Note: the PDK is modified. The flow below ran on ASAP7 with modified .lib files, in which the cells' delays, pin capacitances and power were randomly rescaled. The results are therefore not those of the original ASAP7. The other PDK files (.lef, .gds, wire RC) are unchanged.

<file path="src/rtl/spi_target.sv">
// SPI mode-0 target: synchronizes the controller pins into FastClk, shifts RX/TX bytes MSB first, with a one-byte TX holding register.
// Pin edges are acted on in the third FastClk cycle after the change; RXData/RXValid appear one cycle after the 8th rising SPI_Clk.
// TXReady = holding register empty; when no byte is ready at a byte boundary, FILL is sent and TXUnderrun sticks for the frame.
module spi_target #(
  parameter logic [7:0] FILL  = 8'hFF,
  parameter int         CNT_W = 10
) (
  input  logic             FastClk,
  input  logic             Reset,
  input  logic             SPI_Clk,
  input  logic             SPI_Cs,
  input  logic             SPI_Mosi,
  output logic             SPI_Miso,
  input  logic [7:0]       TXData,
  input  logic             TXValid,
  output logic             TXReady,
  output logic [7:0]       RXData,
  output logic             RXValid,
  output logic [CNT_W-1:0] ByteCount,
  output logic             TXUnderrun,
  output logic             Busy
);

  typedef enum logic {IDLE, SHIFT} state_t;

  state_t     state, state_nxt;
  logic [1:0] cs_sync, sclk_sync, mosi_sync;
  logic       cs_prev, sclk_prev;
  logic       cs_fall, cs_rise, sclk_rise, sclk_fall;
  logic       enter, leave, shift_in, shift_out, tx_load;
  logic [2:0] bit_cnt;
  logic [6:0] rx_sr;
  logic [6:0] tx_sr;
  logic [7:0] hold;
  logic       hold_full;
  logic       miso_q;
  logic [7:0] tx_next;
  logic       bypass, fill_used, hold_load;

  always_ff @(posedge FastClk) begin
    if (Reset) begin
      cs_sync   <= 2'b11;
      cs_prev   <= 1'b1;
      sclk_sync <= 2'b00;
      sclk_prev <= 1'b0;
      mosi_sync <= 2'b00;
    end else begin
      cs_sync   <= {cs_sync[0], SPI_Cs};
      cs_prev   <= cs_sync[1];
      sclk_sync <= {sclk_sync[0], SPI_Clk};
      sclk_prev <= sclk_sync[1];
      mosi_sync <= {mosi_sync[0], SPI_Mosi};
    end
  end

  // A chip-select edge masks any SPI_Clk edge seen in the same cycle.
  assign cs_fall   = cs_prev & ~cs_sync[1];
  assign cs_rise   = ~cs_prev & cs_sync[1];
  assign sclk_rise = ~(cs_fall | cs_rise) & ~sclk_prev & sclk_sync[1];
  assign sclk_fall = ~(cs_fall | cs_rise) & sclk_prev & ~sclk_sync[1];

  always_ff @(posedge FastClk) begin
    if (Reset) state <= IDLE;
    else       state <= state_nxt;
  end

  always_comb begin
    state_nxt = state;
    enter     = 1'b0;
    leave     = 1'b0;
    shift_in  = 1'b0;
    shift_out = 1'b0;
    case (state)
      IDLE: begin
        if (cs_fall) begin
          state_nxt = SHIFT;
          enter     = 1'b1;
        end
      end
      SHIFT: begin
        if (cs_rise) begin
          state_nxt = IDLE;
          leave     = 1'b1;
        end else begin
          shift_in  = sclk_rise;
          shift_out = sclk_fall;
        end
      end
      default: state_nxt = IDLE;
    endcase
  end

  assign tx_load   = enter | (shift_out & (bit_cnt == 3'd0));
  assign tx_next   = hold_full ? hold : (TXValid ? TXData : FILL);
  assign bypass    = tx_load & ~hold_full & TXValid;
  assign fill_used = tx_load & ~hold_full & ~TXValid;
  assign hold_load = TXValid & ~hold_full & ~bypass;

  always_ff @(posedge FastClk) begin
    if (Reset) begin
      bit_cnt    <= 3'd0;
      rx_sr      <= 7'd0;
      tx_sr      <= 7'd0;
      hold       <= 8'd0;
      hold_full  <= 1'b0;
      miso_q     <= 1'b1;
      RXData     <= 8'd0;
      RXValid    <= 1'b0;
      ByteCount  <= '0;
      TXUnderrun <= 1'b0;
    end else begin
      RXValid <= 1'b0;
      if (hold_load) begin
        hold      <= TXData;
        hold_full <= 1'b1;
      end else if (tx_load && hold_full) begin
        hold_full <= 1'b0;
      end
      if (enter) begin
        bit_cnt    <= 3'd0;
        ByteCount  <= '0;
        TXUnderrun <= 1'b0;
      end
      if (leave) begin
        bit_cnt <= 3'd0;
        miso_q  <= 1'b1;
      end
      // The load that accompanies frame entry may itself set the underrun flag.
      if (tx_load) begin
        tx_sr  <= tx_next[6:0];
        miso_q <= tx_next[7];
        if (fill_used) TXUnderrun <= 1'b1;
      end else if (shift_out) begin
        tx_sr  <= {tx_sr[5:0], 1'b0};
        miso_q <= tx_sr[6];
      end
      if (shift_in) begin
        rx_sr   <= {rx_sr[5:0], mosi_sync[1]};
        bit_cnt <= bit_cnt + 3'd1;
        if (bit_cnt == 3'd7) begin
          RXData  <= {rx_sr, mosi_sync[1]};
          RXValid <= 1'b1;
          if (ByteCount != {CNT_W{1'b1}}) ByteCount <= ByteCount + 1'b1;
        end
      end
    end
  end

  assign SPI_Miso = miso_q;
  assign TXReady  = ~hold_full;
  assign Busy     = (state == SHIFT);

endmodule
</file>
<file path="config.mk">
export PLATFORM = asap7
export DESIGN_NAME = spi_target
export DESIGN_NICKNAME = d
export VERILOG_FILES = /design/src/rtl/spi_target.sv
export SDC_FILE = /design/constraint.sdc
export NUM_CORES = 1
export LEC_CHECK = 0
export ABC_AREA = 1
export BC_NLDM_LIB_FILES = /design/modified/asap7sc7p5t_AO_RVT_FF_nldm_211120.lib /design/modified/asap7sc7p5t_INVBUF_RVT_FF_nldm_220122.lib /design/modified/asap7sc7p5t_OA_RVT_FF_nldm_211120.lib /design/modified/asap7sc7p5t_SIMPLE_RVT_FF_nldm_211120.lib /design/modified/asap7sc7p5t_SEQ_RVT_FF_nldm_220123.lib
export BUFFER_PORTS_ARGS = -buffer_cell BUFx2_ASAP7_75t_R
export CORE_MARGIN = 0.5
export CORE_UTILIZATION = 63
export CORNER = BC
export DETAILED_ROUTE_END_ITERATION = 7
export PLACE_DENSITY = 0.95
export SYNTH_ARGS = -nofsm -noshare
export SYNTH_HDL_FRONTEND = slang
export SYNTH_SLANG_ARGS = --single-unit
</file>
<file path="constraint.sdc">
# times in ps, capacitances in fF
create_clock -name FastClk -period 320 [get_ports FastClk]
set_clock_uncertainty 5 [all_clocks]
set_input_delay 16 -clock FastClk [delete_from_list [all_inputs] [get_ports FastClk]]
set_output_delay 16 -clock FastClk [all_outputs]
set_load 10 [all_outputs]
</file>
<file path="asap7_excerpts/config.mk">
# Some lines of asap7/config.mk
# A value set with ?= is a default, which the design's own settings replace.
export DONT_USE_CELLS          = *x1p*_ASAP7* *xp*_ASAP7*
export DONT_USE_CELLS          += SDF* ICG*
export PLACE_DENSITY ?= 0.60
export MIN_ROUTING_LAYER       ?= M2
export MIN_CLK_ROUTING_LAYER   ?= M4
export MAX_ROUTING_LAYER       ?= M7
</file>
<file path="asap7_excerpts/tech.lef">
# Some lines of asap7/lef/asap7_tech_1x_201209.lef
LAYER M1
  TYPE ROUTING ;
  DIRECTION VERTICAL ;
  PITCH 0.036 ;
  WIDTH 0.018 ;
END M1
LAYER M2
  TYPE ROUTING ;
  DIRECTION HORIZONTAL ;
  WIDTH 0.018 ;
  PITCH 0.045 0.036 ;
END M2
LAYER M3
  TYPE ROUTING ;
  DIRECTION VERTICAL ;
  PITCH 0.036 ;
  WIDTH 0.018 ;
END M3
LAYER M4
  TYPE ROUTING ;
  DIRECTION HORIZONTAL ;
  PITCH 0.048 ;
  WIDTH 0.024 ;
END M4
LAYER M5
  TYPE ROUTING ;
  DIRECTION VERTICAL ;
  PITCH 0.048 ;
  WIDTH 0.024 ;
END M5
LAYER M6
  TYPE ROUTING ;
  DIRECTION HORIZONTAL ;
  PITCH 0.064 ;
  WIDTH 0.032 ;
END M6
LAYER M7
  TYPE ROUTING ;
  DIRECTION VERTICAL ;
  PITCH 0.064 ;
  WIDTH 0.032 ;
  TYPE ROUTING ;
  DIRECTION VERTICAL ;
END M7
# Some lines of asap7/lef/asap7sc7p5t_28_R_1x_220121a.lef
SITE asap7sc7p5t
  CLASS CORE ;
  SIZE 0.054 BY 0.270 ;
END asap7sc7p5t
</file>
<file path="asap7_excerpts/setRC.tcl">
# Some lines of asap7/setRC.tcl
# Resistance in kohm and capacitance in fF, per um of wire. Final timing uses extracted values instead.
set_layer_rc -layer M2 -resistance 4.62311E-02 -capacitance 1.84542E-01
set_layer_rc -layer M3 -resistance 3.63251E-02 -capacitance 1.53955E-01
set_layer_rc -layer M4 -resistance 2.03083E-02 -capacitance 1.89434E-01
set_layer_rc -layer M5 -resistance 1.93005E-02 -capacitance 1.71593E-01
set_layer_rc -layer M6 -resistance 1.18619E-02 -capacitance 1.76146E-01
set_layer_rc -layer M7 -resistance 1.25311E-02 -capacitance 1.47030E-01
set_wire_rc -signal -resistance 3.23151E-02 -capacitance 1.73323E-01
set_wire_rc -clock -resistance 5.13971E-02 -capacitance 1.44549E-01
</file>
<file path="asap7_excerpts/modified/cells.lib">
/* modified .lib: these are not the original PDK's values */
/* Excerpt of the modified library that the flow read. It holds, for a selection of cell families,
   the type with the most total area after synthesis of the first run. It also covers part of the
   worst setup path after layout of the first run. Delay tables are given for some arcs of that
   path, cut to the rows and columns near its slews and loads. Further tables are examples, with
   their first few index points only. All files have the units and conditions of the first.
   Everything else is left out. */
/* /design/modified/asap7sc7p5t_AO_RVT_FF_nldm_211120.lib (modified) */
library (asap7sc7p5t_AO_RVT_FF_nldm_211120) {
  delay_model : table_lookup;
  capacitive_load_unit (1,ff);
  leakage_power_unit : "1pW";
  time_unit : "1ps";
  voltage_unit : "1V";
  input_threshold_pct_fall : 50;
  input_threshold_pct_rise : 50;
  nom_voltage : 0.77;
  output_threshold_pct_fall : 50;
  output_threshold_pct_rise : 50;
  slew_lower_threshold_pct_fall : 10;
  slew_lower_threshold_pct_rise : 10;
  slew_upper_threshold_pct_fall : 90;
  slew_upper_threshold_pct_rise : 90;
  lu_table_template (delay_template_7x7_x1) {
    variable_1 : input_net_transition;
    variable_2 : total_output_net_capacitance;
  }
  cell (AO21x1_ASAP7_75t_R) {
    area : 0.08748;
    leakage_power () {
      value : 71.3531;
    }
    pin (Y) {
      direction : output;
      function : "(A1 * A2) + (B)";
      timing () {
        related_pin : "A1";
        timing_sense : positive_unate;
        timing_type : combinational;
        cell_fall (delay_template_7x7_x1) {
          index_1 ("20, 40, 80, 160");
          index_2 ("1.44, 2.88");
          values ( \
            "15.6199, 18.4661", \
            "18.8133, 21.7412", \
            "23.4458, 26.3272", \
            "30.2295, 33.3139" \
          );
        }
      }
    }
    pin (A1) {
      direction : input;
      capacitance : 0.76261;
    }
    pin (A2) {
      direction : input;
      capacitance : 0.780033;
    }
    pin (B) {
      direction : input;
      capacitance : 0.780389;
    }
  }
}
/* /design/modified/asap7sc7p5t_INVBUF_RVT_FF_nldm_220122.lib (modified) */
library (asap7sc7p5t_INVBUF_RVT_FF_nldm_211120) {
  lu_table_template (delay_template_7x7_x1) {
    variable_1 : input_net_transition;
    variable_2 : total_output_net_capacitance;
  }
  cell (BUFx6f_ASAP7_75t_R) {
    area : 0.1458;
    leakage_power () {
      value : 172.214;
    }
    pin (Y) {
      direction : output;
      function : "A";
      timing () {
        related_pin : "A";
        timing_sense : positive_unate;
        timing_type : combinational;
        cell_rise (delay_template_7x7_x1) {
          index_1 ("5, 10, 20");
          index_2 ("2.88, 5.76");
          values ( \
            "9.50266, 10.9466", \
            "10.8419, 12.2785", \
            "12.9968, 14.4501" \
          );
        }
      }
    }
    pin (A) {
      direction : input;
      capacitance : 1.38649;
    }
  }
  cell (INVx1_ASAP7_75t_R) {
    area : 0.04374;
    leakage_power () {
      value : 31.3116;
    }
    pin (Y) {
      direction : output;
      function : "!A";
      timing () {
        related_pin : "A";
        timing_sense : negative_unate;
        timing_type : combinational;
        cell_fall (delay_template_7x7_x1) {
          index_1 ("40, 80");
          index_2 ("2.88, 5.76");
          values ( \
            "20.7507, 30.2474", \
            "26.6633, 39.5459" \
          );
        }
      }
    }
    pin (A) {
      direction : input;
      capacitance : 0.779436;
    }
  }
}
/* /design/modified/asap7sc7p5t_OA_RVT_FF_nldm_211120.lib (modified) */
library (asap7sc7p5t_OA_RVT_FF_nldm_211120) {
  lu_table_template (delay_template_7x7_x1) {
    variable_1 : input_net_transition;
    variable_2 : total_output_net_capacitance;
  }
  power_lut_template (power_template_7x7_x1) {
    variable_1 : input_transition_time;
    variable_2 : total_output_net_capacitance;
  }
  cell (OA21x2_ASAP7_75t_R) {
    area : 0.10206;
    leakage_power () {
      value : 68.6679;
    }
    pin (Y) {
      direction : output;
      function : "(A1 * B) + (A2 * B)";
      internal_power () {
        related_pin : "B";
        when : "(!A1 * A2)";
        rise_power (power_template_7x7_x1) {
          index_1 ("5, 10, 20");
          index_2 ("1.44, 2.88");
          values ( \
            "0.234366, 0.245212", \
            "0.227998, 0.238124", \
            "0.222864, 0.23011" \
          );
        }
      }
    }
    pin (A1) {
      direction : input;
      capacitance : 0.766763;
    }
    pin (A2) {
      direction : input;
      capacitance : 0.804128;
    }
    pin (B) {
      direction : input;
      capacitance : 0.789038;
    }
  }
  cell (OAI21x1_ASAP7_75t_R) {
    area : 0.11664;
    pin (Y) {
      direction : output;
      function : "(!A1 * !A2) + (!B)";
      timing () {
        related_pin : "A1";
        timing_sense : negative_unate;
        timing_type : combinational;
        cell_rise (delay_template_7x7_x1) {
          index_1 ("10, 20, 40, 80");
          index_2 ("5.76, 11.52, 23.04, 46.08");
          values ( \
            "14.5533, 24.265, 43.5131, 81.9819", \
            "16.7204, 26.3236, 45.4925, 83.9929", \
            "21.0085, 30.6542, 49.7271, 88.2651", \
            "27.4481, 38.9237, 58.3409, 96.4333" \
          );
        }
      }
    }
    pin (A1) {
      direction : input;
      capacitance : 1.53662;
    }
    pin (A2) {
      direction : input;
      capacitance : 1.33786;
    }
    pin (B) {
      direction : input;
      capacitance : 1.70982;
    }
  }
}
/* /design/modified/asap7sc7p5t_SIMPLE_RVT_FF_nldm_211120.lib (modified) */
library (asap7sc7p5t_SIMPLE_RVT_FF_nldm_250407) {
  lu_table_template (delay_template_7x7) {
    variable_1 : input_net_transition;
    variable_2 : total_output_net_capacitance;
  }
  power_lut_template (power_template_7x7) {
    variable_1 : input_transition_time;
    variable_2 : total_output_net_capacitance;
  }
  cell (AND2x2_ASAP7_75t_R) {
    area : 0.08748;
    cell_leakage_power : 54.8337;
    leakage_power () {
      value : 54.8337;
    }
    pin (Y) {
      direction : output;
      function : "(A * B)";
      timing () {
        related_pin : "A";
        timing_sense : positive_unate;
        timing_type : combinational;
        cell_rise (delay_template_7x7) {
          index_1 ("5, 10");
          index_2 ("1.44, 2.88, 5.76");
          values ( \
            "11.4346, 13.3926, 16.7701", \
            "12.1979, 14.154, 17.527" \
          );
        }
      }
    }
    pin (A) {
      direction : input;
      capacitance : 0.582493;
    }
    pin (B) {
      direction : input;
      capacitance : 0.594321;
    }
  }
  cell (NAND2x1_ASAP7_75t_R) {
    area : 0.08748;
    cell_leakage_power : 51.8462;
    leakage_power () {
      value : 51.8462;
    }
    pin (Y) {
      direction : output;
      function : "(!A) + (!B)";
      timing () {
        related_pin : "A";
        timing_sense : negative_unate;
        timing_type : combinational;
        cell_rise (delay_template_7x7) {
          index_1 ("5, 10, 20");
          index_2 ("0.72, 1.44");
          values ( \
            "6.20395, 7.80576", \
            "7.51518, 9.12656", \
            "9.83544, 11.7527" \
          );
        }
      }
    }
    pin (A) {
      direction : input;
      capacitance : 1.1653;
    }
    pin (B) {
      direction : input;
      capacitance : 1.16699;
    }
  }
  cell (NOR2x1_ASAP7_75t_R) {
    area : 0.08748;
    cell_leakage_power : 42.2031;
    leakage_power () {
      value : 42.2031;
    }
    pin (Y) {
      direction : output;
      function : "(!A * !B)";
      timing () {
        related_pin : "A";
        timing_sense : negative_unate;
        timing_type : combinational;
        cell_rise (delay_template_7x7) {
          index_1 ("5, 10");
          index_2 ("0.72, 1.44");
          values ( \
            "4.39324, 5.61638", \
            "5.18236, 6.44454" \
          );
        }
      }
      internal_power () {
        related_pin : "B";
        rise_power (power_template_7x7) {
          index_1 ("5, 10, 20");
          index_2 ("0.72, 1.44, 2.88");
          values ( \
            "0.454566, 0.465071, 0.47352", \
            "0.442886, 0.451598, 0.463079", \
            "0.440822, 0.445243, 0.452565" \
          );
        }
      }
    }
    pin (A) {
      direction : input;
      capacitance : 1.60148;
    }
    pin (B) {
      direction : input;
      capacitance : 1.62316;
    }
  }
  cell (XOR2x2_ASAP7_75t_R) {
    area : 0.16038;
    cell_leakage_power : 99.3636;
    leakage_power () {
      value : 99.3636;
    }
    pin (Y) {
      direction : output;
      function : "(A * !B) + (!A * B)";
      timing () {
        related_pin : "B";
        timing_sense : non_unate;
        timing_type : combinational;
        cell_fall (delay_template_7x7) {
          index_1 ("10, 20, 40");
          index_2 ("11.52, 23.04");
          values ( \
            "24.5807, 34.4497", \
            "26.2527, 36.1311", \
            "29.2123, 39.1085" \
          );
        }
      }
    }
    pin (A) {
      direction : input;
      capacitance : 1.03566;
    }
    pin (B) {
      direction : input;
      capacitance : 1.12501;
    }
  }
}
/* /design/modified/asap7sc7p5t_SEQ_RVT_FF_nldm_220123.lib (modified) */
library (asap7sc7p5t_SEQ_RVT_FF_nldm_220123) {
  lu_table_template (delay_template_7x7) {
    variable_1 : input_net_transition;
    variable_2 : total_output_net_capacitance;
  }
  power_lut_template (passive_power_template_7x1) {
    variable_1 : input_transition_time;
  }
  cell (DFFHQNx1_ASAP7_75t_R) {
    area : 0.2916;
    leakage_power () {
      value : 143.163;
    }
    pin (QN) {
      direction : output;
      function : "IQN";
      timing () {
        related_pin : "CLK";
        timing_sense : non_unate;
        timing_type : rising_edge;
        cell_rise (delay_template_7x7) {
          index_1 ("20, 40");
          index_2 ("5.76, 11.52, 23.04");
          values ( \
            "36.8206, 47.3522, 67.419", \
            "39.2685, 49.8, 69.8696" \
          );
        }
      }
    }
    pin (CLK) {
      direction : input;
      capacitance : 0.683833;
      internal_power () {
        when : "(!D * !QN)";
        fall_power (passive_power_template_7x1) {
          index_1 ("5, 10");
          values ( \
            "0.489058, 0.485111" \
          );
        }
      }
    }
    pin (D) {
      direction : input;
      capacitance : 0.813968;
    }
    ff (IQN,IQNN) {
      clocked_on : "CLK";
      next_state : "!D";
    }
  }
}
</file>
# results with the modified .lib
# Word level (Yosys, flattened, before mapping)
# Cells that the tools add are included.
# totals
reg_bits	56
out_inout_bits	23
wordCells	82
# op_classes
addsub	2
eq_ne	2
muxes	30
bitwise_logic	24
n_reduce_logical	8
# op_table
cell	n
10-bit 2-to-1 mux	4
1-bit 2-to-1 mux	18
8-bit 2-to-1 mux	2
7-bit 2-to-1 mux	2
1-bit AND	12
10-bit by 1-bit adder with 10-bit output (second input constant)	1
10-bit != test (second input constant)	1
1-bit NOT	10
3-bit 2-to-1 mux	3
3-bit nonzero test	2
2-bit nonzero test	2
3-bit by 1-bit adder with 3-bit output (second input constant)	1
3-bit == test (second input constant)	1
3-bit logical NOT	1
1-bit OR	2
1-bit case mux with 2 select lines	1
2-bit AND reduction	1
2-bit OR reduction	1
1-bit logical AND	1

# Logic depth before layout (Yosys ltp)
# Gate-level depths: netlist of the first run.
# depth
depth_word	15
ltp_mapped	9

# Worst setup path before layout of the first run
# No wires, ideal clock.
# synth_path
kind	register -> register
from	register ByteCount[0]
to	register ByteCount[6]
setup_ps	9.9
t_arrival_ps	130.1
t_required_ps	305.1
path_slack_ps	175.0
stages_incl_launch_ff	8
n_path_buf	0
period_less_slack_ps	145.0
path_cell_list	DFFHQNx1 NOR2x1 NAND2x1 INVx1 NAND2x1 NOR2x1 OA21x2 NOR2x1
# synth_between
elab_chain_len	4
word_cells_on_any_way	5
cone_classes	add/sub: 1; eq/ne: 1; mux: 3
# synth_rtl
element	line_no	source
start: declaration	19	output logic [CNT_W-1:0] ByteCount,
start signal: assignment	143	if (ByteCount != {CNT_W{1'b1}}) ByteCount <= ByteCount + 1'b1;
10-bit by 1-bit adder with 10-bit output / 10-bit != test (equally long branches)	143	
10-bit 2-to-1 mux *	143	
10-bit 2-to-1 mux *	140	if (bit_cnt == 3'd7) begin
10-bit 2-to-1 mux *	137	if (shift_in) begin
# Mark *: on every way between the ends. The rest lies on a longest branch, timed or not.
# A chain may end at the register's enable or synchronous reset.

# Worst setup path after layout of the first run
# layout_path
from	register cs_sync[1]
to	register tx_sr[2]
# layout_between
elab_chain_len	11
word_cells_on_any_way	15
cone_classes	mux: 5; bitwise: 9; reduce/logical: 1
# layout_rtl
element	line_no	source
start: declaration	27	logic [1:0] cs_sync, sclk_sync, mosi_sync;
start signal: assignment	48	cs_sync <= {cs_sync[0], SPI_Cs};
1-bit NOT	57	assign cs_fall = cs_prev & ~cs_sync[1];
1-bit AND	57	
1-bit OR	60	assign sclk_fall = ~(cs_fall | cs_rise) & sclk_prev & ~sclk_sync[1];
1-bit NOT	60	
1-bit AND (2 in series)	60	
1-bit 2-to-1 mux	81	if (cs_rise) begin
1-bit 2-to-1 mux	73	case (state)
1-bit AND	93	assign tx_load = enter | (shift_out & (bit_cnt == 3'd0));
1-bit OR	93	
7-bit 2-to-1 mux / 2-bit nonzero test (equally long branches)	n/a	
end signal: assignment	130	tx_sr <= tx_next[6:0];
end signal: assignment	134	tx_sr <= {tx_sr[5:0], 1'b0};
end: declaration	33	logic [6:0] tx_sr;
# Parallel ways exist; a longest one is shown, timed or not.

# Use of the excerpt's cells after synthesis of the first run
# synth_cell_usage
cell_type	n	total_area_um2
DFFHQNx1	56	16.330
NOR2x1	43	3.762
OA21x2	36	3.674
AO21x1	29	2.537
INVx1	57	2.493
NAND2x1	22	1.925
OAI21x1	16	1.866
AND2x2	20	1.750
BUFx6f	5	0.729
XOR2x2	1	0.160
types not in the excerpt (18)	54	6.444
total	339	41.670

# Cell delays on the worst setup path of the routed design of the first run
# Extracted parasitics: loads include the wires, and delays are computed at the effective capacitance, not at the whole load.
# layout_launch
kind	register -> register
launch_clock_arrival_ps	39.5
# layout_path_arcs
cell_type	arc	edge_in_out	input_wire_delay_ps	input_slew_ps	fanout	load_cap_fF	arc_delay_ps	out_arrival_ps
DFFHQNx1	CLK -> QN	rise -> rise	0.0	38.5	5	7.85	42.6	82.0
XOR2x2	B -> Y	rise -> fall	0.8	36.9	5	12.48	29.1	111.9
OAI21x1	A1 -> Y	fall -> rise	0.7	27.1	11	15.73	33.5	146.1
INVx1	A -> Y	rise -> fall	3.0	67.7	5	4.38	30.8	179.9
AO21x1	A1 -> Y	fall -> fall	0.2	42.2	1	1.69	19.5	199.6
AOI21x1	B -> Y	fall -> rise	0.1	9.8	1	0.87	7.0	206.8
# layout_capture
t_arrival_ps	206.8
t_required_ps	346.2
path_slack_ps	139.4

# results with the modified .lib
==> results of run 1 <==
area by class of cell:
class | count | share of cell area
inverter | 60 | 0.0601
tap | 58 | 0.0369
multi-input combinational | 207 | 0.454
clock inverter | 2 | 0.00318
clock buffer | 6 | 0.0111
timing repair buffer | 49 | 0.0782
sequential | 56 | 0.356
flip-flops by register name, indices dropped and copies added, names as in the netlist:
signal and cells:
RXData 8, bit_cnt 3, RXValid 1, TXUnderrun 1
ByteCount 10, SPI_Miso 1, cs_prev 1, mosi_sync 2
hold_full 1, Busy 1, rx_sr 7, tx_sr 7
hold 8, cs_sync 2, sclk_prev 1, sclk_sync 2
timing repair:
action | 4_1_cts | 5_1_grt
hold buffers | 12 | 0
endpoints found under the setup margin | 0 | 0
hold endpoints to repair | 7 | 0
kinds of logic after synthesis:
logic type | count (synthesis) | synth area share
buffers and inverters | 76 | 0.108
and+or+nand+nor | 108 | 0.254
DFF | 56 | 0.392
AOI/OAI and AO/OA | 98 | 0.242
xor gates and xnor gates | 1 | 0.00385
routing by layer:
layer	share of wire	up-vias
M1	-	1138
M2	0.38	1417
M3	0.52	105
M4	0.067	24
M5	0.025	0
M6	0	0
M7	0	-
worst max-delay path, delay by kind of cell, from the launching register on:
kind,cells,cell delay (ps)
AO/OA/AOI/OAI,3,60
flip-flops,1,43
buffers and inverters,1,31
XOR/XNOR,1,29
per-stage QoR:
step / utilization / area [µm²] / worst slack, ps / std cells / total power (W)
6_report: 0.728 / 45.8 / 139 / 438 / 0.000385
5_1_grt: 0.728 / 45.8 / 134 / 438 / 0.000395
4_1_cts: 0.728 / 45.8 / 143 / 438 / 0.000385
3_5_place_dp: 0.703 / 44.3 / 134 / 418 / 0.000261
3_3_place_gp: 0.703 / 44.3 / 138 / 418 / 0.000259
2_1_floorplan: - / 41.7 / 175 / 339 / 0.000255
synthesized netlist by cell type:
| cell | instances |
|---|---|
| NAND3x1 | 2 |
| NAND2x1 | 22 |
| AND3x1 | 9 |
| NOR2x1 | 43 |
| NAND3x2 | 1 |
| BUFx3 | 3 |
| AO21x2 | 2 |
| AOI21x1 | 10 |
| BUFx6f | 5 |
| AND2x2 | 20 |
| NOR3x1 | 2 |
| INVx1 | 57 |
| BUFx12f | 1 |
| DFFHQNx1 | 56 |
| AO22x1 | 4 |
| AND4x1 | 1 |
| OAI21x1 | 16 |
| NOR2x2 | 3 |
| INVx2 | 1 |
| BUFx2 | 7 |
| AO21x1 | 29 |
| XOR2x2 | 1 |
| INVx6 | 1 |
| INVx4 | 1 |
| OA21x2 | 36 |
| OA211x2 | 1 |
| NAND2x2 | 4 |
| NOR3x2 | 1 |
report_power, final:
| part | internal [W] | switching [W] | total, W |
|---|---|---|---|
| registers | 0.000183 | 0.00000635 | 0.000189 |
| logic | 0.0000235 | 0.0000440 | 0.0000674 |
| clock network | 0.0000235 | 0.000104 | 0.000128 |
final timing paths:
check	start	to	slack [ps]	cells past startpoint
setup / recovery	cs_sync[1]$_SDFF_PP1_	tx_sr[2]$_SDFFE_PP0P_	139	5
hold / removal	TXData[1]	tx_sr[1]$_SDFFE_PP0P_	0.8	6
hold reg to reg	cs_sync[0]$_SDFF_PP1_	cs_sync[1]$_SDFF_PP1_	18	1
setup reg to reg	cs_sync[1]$_SDFF_PP1_	tx_sr[2]$_SDFFE_PP0P_	139	5
==> results.sh, run 1 <==
export IMPL_status="finished clean"
export IMPL_place_gp_congestion=0.529
export IMPL_hold_violations=0
export IMPL_p_per_area_mw_per_mm2=8390
export IMPL_drc=0
export IMPL_post_cts_resized=0
export IMPL_track_usage=0.0944
export IMPL_syn_area_per_cell_um2=0.123
export IMPL_route_m4_wl_um=41
export IMPL_m2Wirelength_um=231
export IMPL_yosysUniqueCellTypes=28
export IMPL_clkSinkCount=56
export IMPL_path_cells="XOR2x2 -> OAI21x1 -> INVx1 -> AO21x1 -> AOI21x1"
export IMPL_htreeDepth=2
export IMPL_fin_crit_sh=0.564
export IMPL_grt_max_degree=28
export IMPL_areaGrowthSynthToFinish_pct=10.0
export IMPL_yosysTopAreaCell="DFFHQNx1"
export IMPL_post_cts_setup_buffers=0
export IMPL_drive_gt1_frac=0.339
export IMPL_port_buffers=36
export IMPL_boundaryPins=37
export IMPL_grt_use_m2=0.208
export IMPL_fin_setup_tns_ps=0
export IMPL_root_buffer="BUFx2"
export IMPL_ys_seq_area_frac=0.392
export IMPL_use_m4=0.0259
export IMPL_clk_pin_slew_worst_paths_ps=39
export IMPL_clk_path_buf_depth=2
export IMPL_tightestPinTransition_ps=82.2
export IMPL_rsz0062_at_grt="false"
export IMPL_cts_tree="done"
export IMPL_final_common_cell="INVx1"
export IMPL_core_area_um2=63.0
export IMPL_synth_seq_cells=56
export IMPL_period_needed_ps=181
export IMPL_drtIter0Drc=48
export IMPL_hold_slack_ps=0.842
export IMPL_fmax_mhz=5540
export IMPL_initial_utilization=0.661
export IMPL_syn_area_um2=41.7
export IMPL_relSlewSlack=0.743
export IMPL_seqCellArea_um2=16.3
export IMPL_insertion_delay_ps=41
export IMPL_nNetsFinal=393
export IMPL_grt_busiest_layer="M2"
export IMPL_multiInputGateArea_um2=20.8
export IMPL_ant_nets=0
export IMPL_fill_cells=305
export IMPL_hp_class="in2reg"
export IMPL_arrival_ps=207
export IMPL_route_m3_wl_um=319
export IMPL_die_w_um=9.13
export IMPL_mostFrequentLayoutCells="INVx1, DFFHQNx1, BUFx2, NOR2x1, OA21x2"
export IMPL_wl_um=608
export IMPL_overflow=0
export IMPL_synth_area_leaders="DFFHQNx1, NOR2x1, OA21x2"
export IMPL_grt_util_m3=0.196
export IMPL_vdd_drop_max_uv=3240
export IMPL_worst_path_max_delay_cell="DFFHQNx1"
export IMPL_avgRoutedWirePerCell_um=1.39
export IMPL_crit_path_max_incr_delay_ps=43
export IMPL_fp_dieH_um=9.13
export IMPL_fp_row_count=29
export IMPL_finalSetupViolCount=0
export IMPL_syn_inst=339
export IMPL_ys_warn_count=1
export IMPL_syn_nets=353
export IMPL_drv_cap=0
export IMPL_power_leakage_nw=23.0
export IMPL_firstDrtPassIters=2
export IMPL_required_ps=346
export IMPL_path_class="reg2reg"
export IMPL_slew_viol_final=0
export IMPL_cp_start_kind="flop"
export IMPL_place_hpwl_um=453
export IMPL_via_count=2684
export IMPL_end_kind="flop"
export IMPL_die_area_um2=83.4
export IMPL_detail_route_vias_per_cell=6.13
export IMPL_cp_max_fo=11
export IMPL_cts_buffers=5
export IMPL_diodes=0
export IMPL_grt_pass1_wl_um=1060
export IMPL_grt_pass1_vias=2625
export IMPL_yosysTopAreaCellShare=0.392
(Power assumes the default switching activity.)
==> run 2, diff against run 1 <==
==> config.mk (replaced) <==
export PLATFORM = asap7
export DESIGN_NAME = spi_target
export DESIGN_NICKNAME = d
export VERILOG_FILES = /design/src/rtl/spi_target.sv
export SDC_FILE = /design/constraint.sdc
export NUM_CORES = 1
export LEC_CHECK = 0
export ABC_AREA = 0
export BC_NLDM_LIB_FILES = /design/modified/asap7sc7p5t_AO_RVT_FF_nldm_211120.lib /design/modified/asap7sc7p5t_INVBUF_RVT_FF_nldm_220122.lib /design/modified/asap7sc7p5t_OA_RVT_FF_nldm_211120.lib /design/modified/asap7sc7p5t_SIMPLE_RVT_FF_nldm_211120.lib /design/modified/asap7sc7p5t_SEQ_RVT_FF_nldm_220123.lib
export BUFFER_PORTS_ARGS = -buffer_cell BUFx2_ASAP7_75t_R
export CORE_MARGIN = 0.5
export CORE_UTILIZATION = 52
export CORNER = BC
export DETAILED_ROUTE_END_ITERATION = 7
export PLACE_DENSITY = 0.87
export SYNTH_ARGS = -nofsm -noshare
export SYNTH_HDL_FRONTEND = slang
export SYNTH_SLANG_ARGS = --single-unit
==> constraint.sdc (replaced) <==
# times in ps, capacitances in fF
create_clock -name FastClk -period 152 [get_ports FastClk]
set_clock_uncertainty 5 [all_clocks]
set_input_delay 7.6 -clock FastClk [delete_from_list [all_inputs] [get_ports FastClk]]
set_output_delay 7.6 -clock FastClk [all_outputs]
set_load 10 [all_outputs]
# results with the modified .lib
==> run 2 against run 1 <==
  * Critical path depth unchanged
  * Sequential share of layout area decreased by 3.5 points
  * Non-clock buffer count increased by 80
  * The flow now finishes with violations (negative setup slack)
  * Via count increased by 13%
  * Critical endpoint is now ByteCount[8]$_SDFF_PP0_
  * Largest cell class unchanged
  * Total power increased by 120%
==> results.sh, run 2 <==
export IMPL_firstDrtPassIters=3
export IMPL_route_m3_wl_um=410
export IMPL_r2r_start="cs_prev$_SDFF_PP1_"
export IMPL_slew_viol_final=0
export IMPL_wl_um=745
export IMPL_drtIter0Drc=56
export IMPL_boundaryPins=37
export IMPL_ys_warn_count=1
export IMPL_place_hpwl_um=494
export IMPL_async_flop_share=0
export IMPL_path_cells="XOR2x2 -> OR5x2 -> OR3x2 -> OR3x1 -> AND3x2"
export IMPL_r2r_cells=5
export IMPL_insertion_delay_ps=42
export IMPL_hp_start="Reset"
export IMPL_clk_path_buf_depth=2
export IMPL_top_regs="ByteCount x10, RXData x8, hold x8"
export IMPL_cp_top_family="simple AND/OR/NAND/NOR gates"
export IMPL_tightestPinTransition_ps=69.1
export IMPL_root_buffer="BUFx2"
export IMPL_whs_path_depth=4
export IMPL_yosysTopAreaCellShare=0.429
export IMPL_m2Wirelength_um=268
export IMPL_arrival_ps=199
export IMPL_synth_seq_cells=56
export IMPL_fp_dieH_um=9.55
export IMPL_ant_nets=0
export IMPL_crit_cells=5
export IMPL_syn_area_um2=38.0
export IMPL_fin_setup_tns_ps=-89.8
export IMPL_die_area_um2=91.2
export IMPL_grt_max_degree=21
export IMPL_clkSinkCount=56
export IMPL_cp_max_fo=3
export IMPL_vdd_drop_max_uv=5510
export IMPL_die_w_um=9.55
export IMPL_post_route_util=0.716
export IMPL_rsz0062_at_grt="true"
export IMPL_clk_pin_slew_worst_paths_ps=44
export IMPL_port_buffers=36
export IMPL_overflow=0
export IMPL_fin_ws_ps=-10.1
export IMPL_core_area_um2=71.0
export IMPL_ys_seq_area_frac=0.429
export IMPL_finalSetupViolCount=16
export IMPL_drive_gt1_frac=0.516
export IMPL_syn_area_per_cell_um2=0.128
export IMPL_grt_pass1_vias=2974
export IMPL_hold_slack_ps=1.32
export IMPL_avgRoutedWirePerCell_um=1.56
export IMPL_crit_buf_inv=0
export IMPL_ys_flop_type="DFFHQNx1"
export IMPL_cp_start_kind="flop"
export IMPL_status="finished with violations"
export IMPL_track_usage=0.107
export IMPL_yosysMostFrequentCell="DFFHQNx1"
export IMPL_violations="negative setup slack"
export IMPL_drv_cap=0
export IMPL_route_m4_wl_um=47
export IMPL_nNetsFinal=428
export IMPL_largest_register_ffs=10
export IMPL_yosysTopAreaCell="DFFHQNx1"
export IMPL_relSlewSlack=0.784
export IMPL_regMostFlops="ByteCount"
export IMPL_period_needed_ps=162
export IMPL_fin_crit_sh=1.07
export IMPL_fp_row_count=31
export IMPL_place_gp_congestion=0.560
export IMPL_grt_pass1_wl_um=1230
export IMPL_end_kind="flop"
export IMPL_yosys_top_cells_count="DFFHQNx1, INVx1, NAND2x1"
export IMPL_p_per_area_mw_per_mm2=16400
export IMPL_hold_violations=0
export IMPL_mostFrequentLayoutCells="BUFx2, DFFHQNx1, BUFx3, INVx1, NAND2x1"
export IMPL_cts_buffers=5
export IMPL_initial_utilization=0.536
export IMPL_syn_inst=296
export IMPL_htreeDepth=2
export IMPL_crit_start="cs_prev$_SDFF_PP1_"
export IMPL_hp_class="in2reg"
export IMPL_required_ps=189
export IMPL_cts_tree="done"
export IMPL_areaGrowthSynthToFinish_pct=33.6
export IMPL_drc=0
export IMPL_worst_path_max_delay_cell="OR5x2"
export IMPL_fmax_mhz=6170
export IMPL_crit_path_max_incr_delay_ps=42
export IMPL_syn_nets=310
export IMPL_detail_route_vias_per_cell=6.38
export IMPL_power_leakage_nw=28.4
export IMPL_yosysUniqueCellTypes=35
export IMPL_path_class="reg2reg"
export IMPL_diodes=0
export IMPL_final_common_cell="BUFx2"
export IMPL_via_count=3042
export IMPL_synth_area_leaders="DFFHQNx1, OA211x2, NAND2x1"
## run 2: power by group
| part | switching, W | internal (W) | total [W] |
|---|---|---|---|
| Sequential | 0.0000154 | 0.000385 | 0.000401 |
| Clock | 0.000244 | 0.0000412 | 0.000285 |
| Combinational | 0.0000836 | 0.0000654 | 0.000149 |
| Total | 0.000343 | 0.000492 | 0.000834 |
## run 2: area by class of cell
class,count,area [µm²]
inverter,45,2.07
timing repair buffer,129,10.9
clock buffer,5,0.365
fill,363,20.1
clock inverter,3,0.510
tap,62,1.81
multi-input combinational,177,18.9
sequential,56,16.3
## run 2: through the flow
stage,instances,cell area (µm²),power [W],setup WS (ps)
final,477,50.8,0.000834,-10.1
after global routing,477,50.8,0.000855,-12.8
after CTS,474,50.4,0.000831,-9.46
after detailed placement,422,45.7,0.000540,-8.78
after global placement,422,45.7,0.000538,-5.85
after floorplan,296,38.5,0.000514,-29.1
## run 2: worst paths after layout
check,to,slack [ps]
worst max-delay path,ByteCount[8]$_SDFF_PP0_,-10
worst min-delay path,tx_sr[1]$_SDFFE_PP0P_,1
worst max register to register,ByteCount[8]$_SDFF_PP0_,-10
worst min register to register,cs_sync[1]$_SDFF_PP1_,17
## run 2: per-layer routing
| metal | GRT usage | up-vias | part of all wire |
|---|---|---|---|
| M6 | 0 | 0 | 0 |
| M1 | - | 1239 | - |
| M2 | 0.206 | 1621 | 0.36 |
| M7 | 0 | - | 0 |
| M4 | 0.0253 | 25 | 0.063 |
| M5 | 0.0321 | 0 | 0.026 |
| M3 | 0.248 | 157 | 0.55 |
## run 2: worst min-delay path, stage by stage
cell and delay (ps):
BUFx2 9, BUFx2 11, BUFx3 22, AOI211x1 9
## run 2: logic make-up after synthesis
group / Yosys count / share of synthesized area
AOI/OAI and AO/OA: 69 / 0.211
DFF: 56 / 0.429
and+or+nand+nor: 104 / 0.252
xor gates and xnor gates: 3 / 0.0127
buffers and inverters: 63 / 0.0920
adders and majority gates: 1 / 0.00345
## run 2: what timing repair did
action | 4_1_cts | 5_1_grt
gates cloned | 2 | 0
resized for setup | 9 | 2
pin swaps | 10 | 5
setup buffers | 6 | 3
endpoints found under the setup margin | 31 | 23
hold endpoints to repair | 28 | 0
hold buffers | 36 | 0
